### config.mk
export PLATFORM = asap7
export DESIGN_NAME = fp_div_seq
export DESIGN_NICKNAME = d
export VERILOG_FILES = /design/src/rtl/fp_div_seq.sv
export SDC_FILE = /design/constraint.sdc
export NUM_CORES = 1
export LEC_CHECK = 0
export BUFFER_PORTS_ARGS = -buffer_cell BUFx2_ASAP7_75t_R
export CAP_MARGIN = 20
export CORE_MARGIN = 3
export CORE_UTILIZATION = 35
export CORNER = TC
export CTS_CLUSTER_SIZE = 24
export DETAILED_ROUTE_END_ITERATION = 12
export PLACE_DENSITY_LB_ADDON = 0.08
export REMOVE_ABC_BUFFERS = 1
export SLEW_MARGIN = 0
export SYNTH_ARGS = -nofsm -noshare
export SYNTH_HDL_FRONTEND = slang
export SYNTH_SLANG_ARGS = --single-unit
export TNS_END_PERCENT = 5
### constraint.sdc
# times in ps, capacitances in fF
create_clock -name clk -period 489 [get_ports clk]
set_input_delay 122.25 -clock clk [delete_from_list [all_inputs] [get_ports clk]]
set_output_delay 122.25 -clock clk [all_outputs]
set_load 2 [all_outputs]
### src/rtl/fp_div_seq.sv
// fp_div_seq: iterative IEEE-754 single-precision divider, z = a / b.
// Restoring radix-2 mantissa division producing one quotient bit per cycle,
// 26 iterations (24 mantissa bits + guard + round), then a rounding cycle.
// Denormal inputs are read as signed zero and no denormals are produced.

package fp_div_pkg;
  typedef enum logic [2:0] {
    IEEE_near,  // nearest, ties to even
    IEEE_zero,  // toward zero
    IEEE_pinf,  // toward +inf
    IEEE_ninf,  // toward -inf
    near_up,    // nearest, ties toward +inf
    away_zero   // away from zero
  } round_values;
endpackage

module fp_div_seq
  import fp_div_pkg::*;
#(
  parameter round_values ROUND = IEEE_near
) (
  input  logic        clk,
  input  logic        rst,      // asynchronous, active-low
  input  logic        start,
  input  logic [31:0] a,
  input  logic [31:0] b,
  output logic        busy,
  output logic        done,
  output logic [31:0] z,
  output logic [7:0]  status    // {0, dbz, inexact, huge, tiny, nan, inf, zero}
);

  localparam logic [1:0] S_IDLE  = 2'd0;
  localparam logic [1:0] S_DIV   = 2'd1;
  localparam logic [1:0] S_ROUND = 2'd2;

  // Special-case outcome decided at accept time; the quotient is ignored then.
  localparam logic [2:0] SP_NONE = 3'd0;
  localparam logic [2:0] SP_NAN  = 3'd1;
  localparam logic [2:0] SP_DBZ  = 3'd2;
  localparam logic [2:0] SP_INF  = 3'd3;
  localparam logic [2:0] SP_ZERO = 3'd4;

  logic [1:0]        r_state;
  logic [4:0]        r_cnt;
  logic [24:0]       r_rem;
  logic [23:0]       r_mb;
  logic [24:0]       r_q;      // quotient without its leading 1: frac[22:0], guard, round
  logic signed [9:0] r_exp;
  logic              r_sign;
  logic [2:0]        r_spec;
  logic              r_busy;
  logic              r_done;
  logic [31:0]       r_z;
  logic [7:0]        r_status;

  // Operand classification (exponent 0 covers both zero and denormal)
  logic w_a_zero, w_a_inf, w_a_nan, w_b_zero, w_b_inf, w_b_nan;
  assign w_a_zero = (a[30:23] == 8'h00);
  assign w_a_inf  = (a[30:23] == 8'hFF) && (a[22:0] == 23'd0);
  assign w_a_nan  = (a[30:23] == 8'hFF) && (a[22:0] != 23'd0);
  assign w_b_zero = (b[30:23] == 8'h00);
  assign w_b_inf  = (b[30:23] == 8'hFF) && (b[22:0] == 23'd0);
  assign w_b_nan  = (b[30:23] == 8'hFF) && (b[22:0] != 23'd0);

  // Mantissa pre-alignment so the quotient always lies in [1, 2)
  logic [23:0]       w_ma, w_mb;
  logic              w_adj;
  logic [24:0]       w_rem0;
  logic signed [9:0] w_exp0;
  assign w_ma   = {1'b1, a[22:0]};
  assign w_mb   = {1'b1, b[22:0]};
  assign w_adj  = (w_ma < w_mb);
  assign w_rem0 = w_adj ? {w_ma, 1'b0} : {1'b0, w_ma};
  assign w_exp0 = {2'b00, a[30:23]} - {2'b00, b[30:23]} + 10'd127 - {9'd0, w_adj};

  // Special-case priority: NaN-producing, divide-by-zero, inf result, zero result
  logic [2:0] w_spec;
  always_comb begin
    // NOTE: every always_comb output gets a default first so no path leaves it unassigned (no latch).
    w_spec = SP_NONE;
    if (w_a_nan || w_b_nan || (w_a_zero && w_b_zero) || (w_a_inf && w_b_inf))
      w_spec = SP_NAN;
    else if (w_b_zero && !w_a_inf)
      w_spec = SP_DBZ;
    else if (w_a_inf)
      w_spec = SP_INF;
    else if (w_b_inf || w_a_zero)
      w_spec = SP_ZERO;
  end

  // One restoring division step
  logic        w_ge;
  logic [24:0] w_diff;
  assign w_ge   = (r_rem >= {1'b0, r_mb});
  assign w_diff = w_ge ? (r_rem - {1'b0, r_mb}) : r_rem;

  // Rounding inputs
  logic w_lsb, w_guard, w_round, w_sticky, w_inexact;
  assign w_lsb     = r_q[2];
  assign w_guard   = r_q[1];
  assign w_round   = r_q[0];
  assign w_sticky  = (r_rem != 25'd0);
  assign w_inexact = w_guard | w_round | w_sticky;

  // Round-up decision and overflow-to-infinity choice for the configured mode
  logic w_inc, w_ovf_inf;
  always_comb begin
    w_inc     = 1'b0;
    w_ovf_inf = 1'b1;
    case (ROUND)
      IEEE_near: w_inc = w_guard & (w_round | w_sticky | w_lsb);
      IEEE_zero: begin w_inc = 1'b0; w_ovf_inf = 1'b0; end
      IEEE_pinf: begin w_inc = ~r_sign & w_inexact; w_ovf_inf = ~r_sign; end
      IEEE_ninf: begin w_inc = r_sign & w_inexact; w_ovf_inf = r_sign; end
      near_up:   w_inc = w_guard & (w_round | w_sticky | ~r_sign);
      away_zero: w_inc = w_inexact;
      default:   w_inc = 1'b0;
    endcase
  end

  // Fraction increment; a carry out means 1.11..1 rounded to 10.0 (fraction wraps to 0)
  logic [23:0]       w_fsum;
  logic signed [9:0] w_exp_fin;
  assign w_fsum    = {1'b0, r_q[24:2]} + {23'd0, w_inc};
  assign w_exp_fin = r_exp + {9'd0, w_fsum[23]};

  // Final result and status selection
  logic [31:0] w_z_nx;
  logic [7:0]  w_st_nx;
  always_comb begin
    w_z_nx  = 32'd0;
    w_st_nx = 8'd0;
    case (r_spec)
      SP_NAN:  begin w_z_nx = 32'h7FC0_0000;             w_st_nx = 8'h04; end
      SP_DBZ:  begin w_z_nx = {r_sign, 8'hFF, 23'd0};    w_st_nx = 8'h42; end
      SP_INF:  begin w_z_nx = {r_sign, 8'hFF, 23'd0};    w_st_nx = 8'h02; end
      SP_ZERO: begin w_z_nx = {r_sign, 31'd0};           w_st_nx = 8'h01; end
      default: begin
        if (w_exp_fin > 10'sd254) begin
          if (w_ovf_inf) begin
            w_z_nx  = {r_sign, 8'hFF, 23'd0};
            w_st_nx = 8'h32;
          end else begin
            w_z_nx  = {r_sign, 31'h7F7F_FFFF};
            w_st_nx = 8'h30;
          end
        end else if (w_exp_fin < 10'sd1) begin
          w_z_nx  = {r_sign, 31'd0};
          w_st_nx = 8'h29;
        end else begin
          w_z_nx  = {r_sign, w_exp_fin[7:0], w_fsum[22:0]};
          w_st_nx = {2'b00, w_inexact, 5'b00000};
        end
      end
    endcase
  end

  // Control FSM and datapath registers: accept, iterate 26 times, round and publish
  always_ff @(posedge clk or negedge rst) begin
    // NOTE: state is updated with non-blocking assignments so every register samples pre-edge values.
    if (!rst) begin
      r_state  <= S_IDLE;
      r_cnt    <= 5'd0;
      r_rem    <= 25'd0;
      r_mb     <= 24'd0;
      r_q      <= 25'd0;
      r_exp    <= 10'sd0;
      r_sign   <= 1'b0;
      r_spec   <= SP_NONE;
      r_busy   <= 1'b0;
      r_done   <= 1'b0;
      r_z      <= 32'd0;
      r_status <= 8'd0;
    end else begin
      r_done <= 1'b0;
      case (r_state)
        S_IDLE: begin
          if (start) begin
            r_state <= S_DIV;
            r_busy  <= 1'b1;
            r_cnt   <= 5'd0;
            r_rem   <= w_rem0;
            r_mb    <= w_mb;
            r_q     <= 25'd0;
            r_exp   <= w_exp0;
            r_sign  <= a[31] ^ b[31];
            r_spec  <= w_spec;
          end
        end
        S_DIV: begin
          r_rem <= w_diff << 1;
          r_q   <= (r_q << 1) | {24'd0, w_ge};
          r_cnt <= r_cnt + 5'd1;
          if (r_cnt == 5'd25) r_state <= S_ROUND;
        end
        S_ROUND: begin
          r_z      <= w_z_nx;
          r_status <= w_st_nx;
          r_done   <= 1'b1;
          r_busy   <= 1'b0;
          r_state  <= S_IDLE;
        end
        default: r_state <= S_IDLE;
      endcase
    end
  end

  assign busy   = r_busy;
  assign done   = r_done;
  assign z      = r_z;
  assign status = r_status;

endmodule

==> results of run 1 <==
==> state kept, by name (all words and copies together) (netlist names) <==
signal   flops
z           32
r_q         25
r_rem       25
r_mb        24
r_exp       10
status       7
r_cnt        5
r_spec       3
r_state      2
busy         1
done         1
r_sign       1
==> routing by layer <==
layer,part of all wire,vias up,wire (µm)
M1,-,4050,-
M2,0.41,6105,1530
M3,0.46,450,1720
M4,0.093,90,345
M5,0.031,0,115
M6,0,0,0
M7,0,-,0
==> worst paths after layout <==
kind / start / endpoint / slack, ps / cells past startpoint
min in group clk: z[29]$_DFFE_PN0P_ / z[29]$_DFFE_PN0P_ / 56 / 1
hold reg to reg: z[29]$_DFFE_PN0P_ / z[29]$_DFFE_PN0P_ / 56 / 1
setup reg to reg: r_mb[0]$_DFFE_PN0P_ / r_rem[19]$_DFFE_PN0P_ / 16 / 15
max in group asynchronous: rst / r_mb[11]$_DFFE_PN0P_ / 313 / 2
hold / removal: rst / r_mb[20]$_DFFE_PN0P_ / 51 / 1
setup / recovery: r_mb[0]$_DFFE_PN0P_ / r_rem[19]$_DFFE_PN0P_ / 16 / 15
==> stage by stage <==
stage	worst slack [ps]	setup TNS (ps)	std cells	instance area, µm²	total power [µW]
4_1_cts	2.48	0	1474	167	2410
2_1_floorplan	-77.4	-1810	1123	144	1830
3_5_place_dp	-50.2	-146	1443	162	2090
5_1_grt	-2.44	-6.68	1474	167	2500
3_3_place_gp	-47.8	-139	1443	162	2090
6_report	16.1	0	1474	167	2400
==> power by group through the flow <==
stage	Sequential (µW)	Combinational [µW]	Clock, µW
after floorplan	620	1210	0
after global placement	606	1480	0
after detailed placement	605	1490	0
after CTS	599	1490	321
after global routing	608	1560	333
final	597	1490	315
==> area by class of cell <==
type / instances / share of cell area
sequential: 136 / 0.309
multi-input combinational: 703 / 0.478
tap: 146 / 0.0255
clock inverter: 9 / 0.00611
inverter: 147 / 0.0386
tie: 137 / 0.0359
clock buffer: 22 / 0.0237
timing repair buffer: 174 / 0.0834
==> placed cells by master (no fill, tap or decap), types with 9 or more instances in the layout <==
cell type | Yosys | final
OR2x2 | 16 | 16
AND4x1 | 27 | 27
DFFASRHQNx1 | 136 | 136
NAND2x1 | 36 | 36
OR5x1 | 9 | 9
BUFx10 | 0 | 17
MAJx2 | 12 | 12
OA211x2 | 27 | 27
AOI21x1 | 14 | 14
OR3x1 | 35 | 34
AO22x1 | 18 | 18
AO221x1 | 9 | 9
AOI22x1 | 12 | 12
OA21x2 | 29 | 29
XOR2x2 | 14 | 14
TIEHIx1 | 1 | 136
AO21x2 | 11 | 12
OAI21x1 | 19 | 19
AO32x1 | 13 | 13
FAx1 | 9 | 9
OAI22x1 | 28 | 28
OA222x2 | 9 | 9
OR4x1 | 20 | 20
BUFx2 | 49 | 109
AND3x1 | 48 | 48
NOR2x1 | 27 | 27
AND2x2 | 68 | 68
BUFx3 | 1 | 63
XNOR2x2 | 66 | 66
AO21x1 | 92 | 91
INVx1 | 146 | 146
==> kinds of logic after synthesis <==
| group | Yosys count |
|---|---|
| XOR/XNOR | 82 |
| other | 2 |
| buffers and inverters | 201 |
| AO/OA/AOI/OAI | 299 |
| AND/OR/NAND/NOR | 301 |
| flip-flops | 136 |
| adder cells (fa/ha/maj) | 21 |
==> worst max-delay path, cell delays in order, from the launching register on <==
cell and delay, ps:
DFFASRHQNx1 55, INVx1 14, AND2x2 23, FAx1 16, INVx1 22, FAx1 25, AO21x1 31, AO221x1 34
AO32x1 36, AO21x1 29, BUFx3 25, AOI21x1 33, AOI211x1 18, AO21x1 26, XNOR2x2 29, OA222x2 33
==> run summary, run 1 <==
CTS Sinks: 136
top-level I/O count: 109
CTS Hold Bufs: 0
sequential area share after synthesis: 0.363
WL per Instance: 2.52 µm
Leak: 0.120 µW
critical path class: reg -> reg
maximum fanout along the worst path: 5
most frequent cell after synthesis: INVx1
YS warnings: 1
vias in the first global route: 9695
Starting Density: 0.359
top cells by count, synth: 146 x INVx1, 136 x DFFASRHQNx1, 92 x AO21x1
Setup Viol. Count Final: 0
RSZ-0062 raised after global routing: yes
Syn Area/Cell: 0.136 µm²
CTS Buffer Depth: 2
Worst-path clk slew: 15 ps
adder-cell area share of the yosys netlist: 0.0240
main combinational cell family by area after synthesis: compound AO/OA/AOI/OAI gates
post-CTS setup buffer count: 0
DIE AREA: 684 µm²
dominant cell type by area after synthesis: DFFASRHQNx1
remaining antenna violation count: 0
largest cells by area after synthesis: DFFASRHQNx1 36%, XNOR2x2 7.4%, AO21x1 5.7%
WP data required: 553 ps
drt total wl: 3.71 mm
Resize count post-CTS: 0
Vias: 10700
ys flop type: DFFASRHQNx1
largest net degree at the start of global routing: 69
DP HPWL: 2.84 mm
Setup Skew: 8.99 ps
NetSw: 926 µW
Combinational Power Share: 0.620
global routing M4 resource utilization: 0.0272
count of pins over their slew limit: 0
worst-skew pair later-pin latency: 89 ps
clock share of power: 0.131
First-pass DRT Iterations: 4
worst hold path type: in -> async
Max-Slew Margin vs Limit: 0.373
Critical Path End Type: flip-flop
post-DR vias/cell: 7.26
Worst VDD drop: 3790 µV
Max-Cap Viols: 0
synthesis-stage register bit count: 136
Rows: 73
GRT Residual Overflow: 0
FMAX: 2110 MHz
Seq. cell area: 51.6 µm²
post-layout util: 0.422
multi-input logic area: 79.9 µm²
grt M3 use: 0.124
Hold Fails Final Rpt: 0
diodes inserted: 0
Slew @ Worst Pin: 201 ps
Synth Cell Area: 142 µm²
Tmin final: 473 ps
period utilization: 0.967
Sequential Power Share: 0.249
most crowded layer after global routing: M2
Fill cells: 2169
Die H: 26.2 µm
1st-iter DRT viols: 273
PwrDens: 14400 mW/mm²
Tot GR Track Use: 0.0652
share of cells above drive strength 1: 0.357
TritonCTS Buffers: 17
xor/xnor share of the synthesized area: 0.0927
CTS tree: done
simple-gate portion of the synthesized area: 0.198
P_int: 1470 µW
outcome: finished clean
core area: 396 µm²
Switching Share: 0.386
synthesis-to-layout area growth: 17.5%
hold_ws: 50.5 ps
Syn Inst Count: 1042
first-pass GRT wire length: 5.61 mm
global routing M2 resource utilization: 0.150
compound-gate portion of the synthesized area: 0.247
CP arrival: 537 ps
RD Place Congestion: 0.559
Die Wd: 26.2 µm
Port Buf Inserts: 107
CTS HTree Levels: 4
Async SR Flop Fraction: 1.00
Root Driver: BUFx4
Yosys cell types: 46
Synth top area share: 0.363
Final #Nets: 1392
DRC Markers: 0
Worst Setup Start Kind: flip-flop
Note: power is estimated with default switching activity, not from simulation.
==> run 2: changes to the inputs <==
CAP_MARGIN = unset   (was 20)
RECOVER_POWER = 50   (was unset)
==> run 2 against run 1 <==
Compared with the run above:
- the run now ends with max-slew violations unresolved
- global-route usage unchanged
- non-clock buffer count unchanged
- clock-buffer cell count unchanged
- die area unchanged
- register-to-register slack about the same
- sequential cell count unchanged
- sequential power about the same
- hold slack better by 5.6 ps
- sequential share of layout area about the same
- critical endpoint is now r_rem[24]$_DFFE_PN0P_
- largest power group unchanged
==> run summary, run 2 (same netlist as run 1, synthesis figures left out) <==
Starting Density: 0.359
Vias: 10700
largest net degree at the start of global routing: 69
GRT Residual Overflow: 0
reg2reg path depth: 14
Slew @ Worst Pin: 352 ps
commonest non-fill, non-tap cells in the layout: 146 x INVx1, 136 x DFFASRHQNx1, 136 x TIEHIx1
Worst-path clk slew: 17 ps
DP HPWL: 2.84 mm
first-pass GRT wire length: 5.61 mm
Leak: 0.120 µW
P_int: 1470 µW
CTS Sinks: 136
Port Buf Inserts: 107
Final #Nets: 1392
CTS tree: done
post-DR vias/cell: 7.26
Critical Path End Type: flip-flop
post-layout util: 0.421
Root Driver: BUFx4
Die H: 26.2 µm
Tot GR Track Use: 0.0652
core area: 396 µm²
critical path class: reg -> reg
Max-Cap Viols: 0
First-pass DRT Iterations: 4
TritonCTS Buffers: 17
Worst VDD drop: 3800 µV
DIE AREA: 684 µm²
PwrDens: 14400 mW/mm²
WP data required: 553 ps
count of pins over their slew limit: 69
NetSw: 926 µW
Max-Slew Margin vs Limit: -0.100
FMAX: 2110 MHz
most common cell after layout, fill and taps aside: INVx1
1st-iter DRT viols: 235
failing checks: max-slew violations
Switching Share: 0.386
Combinational Power Share: 0.620
share of cells above drive strength 1: 0.357
Hold Fails Final Rpt: 0
drt total wl: 3.72 mm
Setup Viol. Count Final: 0
Die Wd: 26.2 µm
maximum fanout along the worst path: 7
RSZ-0062 raised after global routing: yes
top-level I/O count: 109
synthesis-to-layout area growth: 17.4%
CP arrival: 537 ps
Worst Setup Start Kind: flip-flop
Sequential Power Share: 0.249
post-layout power: 2400 µW
remaining antenna violation count: 0
Rows: 73
clock share of power: 0.131
diodes inserted: 0
Setup Skew: 8.89 ps
CTS HTree Levels: 4
worst-skew pair later-pin latency: 89 ps
period utilization: 0.967
CTS Buffer Depth: 2
WL per Instance: 2.52 µm
RD Place Congestion: 0.559
DP Area: 162 µm²
vias in the first global route: 9695
DRC Markers: 0
outcome: finished with violations
worst hold path type: reg -> reg
max FFs per register: 32
Finished Cell Area: 167 µm²
Hold Crit Depth: 1
Tmin final: 473 ps
run 2: per-layer routing:
metal / wire [µm] / vias to the layer above / global-route usage
M4: 361 / 90 / 0.0272
M5: 116 / 2 / 0.0177
M1: - / 4050 / -
M7: 0 / - / 0
M6: 0 / 0 / 0
M2: 1520 / 6098 / 0.150
M3: 1720 / 463 / 0.124
run 2: worst paths after layout:
check                                    start               endpoint  slack [ps]
max in group asynchronous                  rst   r_rem[0]$_DFFE_PN0P_         199
setup / recovery           r_mb[0]$_DFFE_PN0P_  r_rem[24]$_DFFE_PN0P_          16
min in group asynchronous                  rst   r_mb[20]$_DFFE_PN0P_          65
hold / removal               z[29]$_DFFE_PN0P_      z[29]$_DFFE_PN0P_          56
hold reg to reg              z[29]$_DFFE_PN0P_      z[29]$_DFFE_PN0P_          56
setup reg to reg           r_mb[0]$_DFFE_PN0P_  r_rem[24]$_DFFE_PN0P_          16
run 2: power by group through the flow:
stage,sequential [µW],clock [µW],combinational [µW]
finish,597,314,1490
global route,609,333,1560
CTS,599,321,1490
detailed placement,605,0,1490
global placement,606,0,1480
floorplan,620,0,1210
run 2: critical path: stages, from the launching register on:
cell and delay, ps:
DFFASRHQNx1 55, INVx1 14, AND2x2 23, FAx1 16, INVx1 22, FAx1 25
AO21x1 31, AO221x1 34, AO32x1 36, AO21x1 29, AO21x2 40, AND3x1 21
OA211x2 37, XNOR2x2 31, OA222x2 34
run 2: metrics by stage:
step	setup slack, ps	cells	TNS (ps)	hold WS [ps]
final	16.2	1474	0	56.1
after global routing	-2.44	1474	-6.68	55.6
after detailed placement	-50.2	1443	-146	56.6
after CTS	2.48	1474	0	49.9
after global placement	-47.8	1443	-139	56.6
after floorplan	-77.4	1123	-1810	54.8
run 2: cell type report:
class | instances | area [µm²]
Inverter | 147 | 6.44
Tap cell | 146 | 4.26
Clock buffer | 22 | 3.97
Sequential cell | 136 | 51.6
Clock inverter | 9 | 1.02
Multi-Input combinational cell | 703 | 79.9
Fill cell | 2170 | 229
Timing Repair Buffer | 174 | 13.8
Tie cell | 137 | 5.99
run 2: what timing repair did:
item	4_1_cts	5_1_grt
gates resized for setup	0	2
hold buffers	0	0
endpoints found under the setup margin	0	25
setup buffers	0	0
endpoints found under the hold margin	0	0
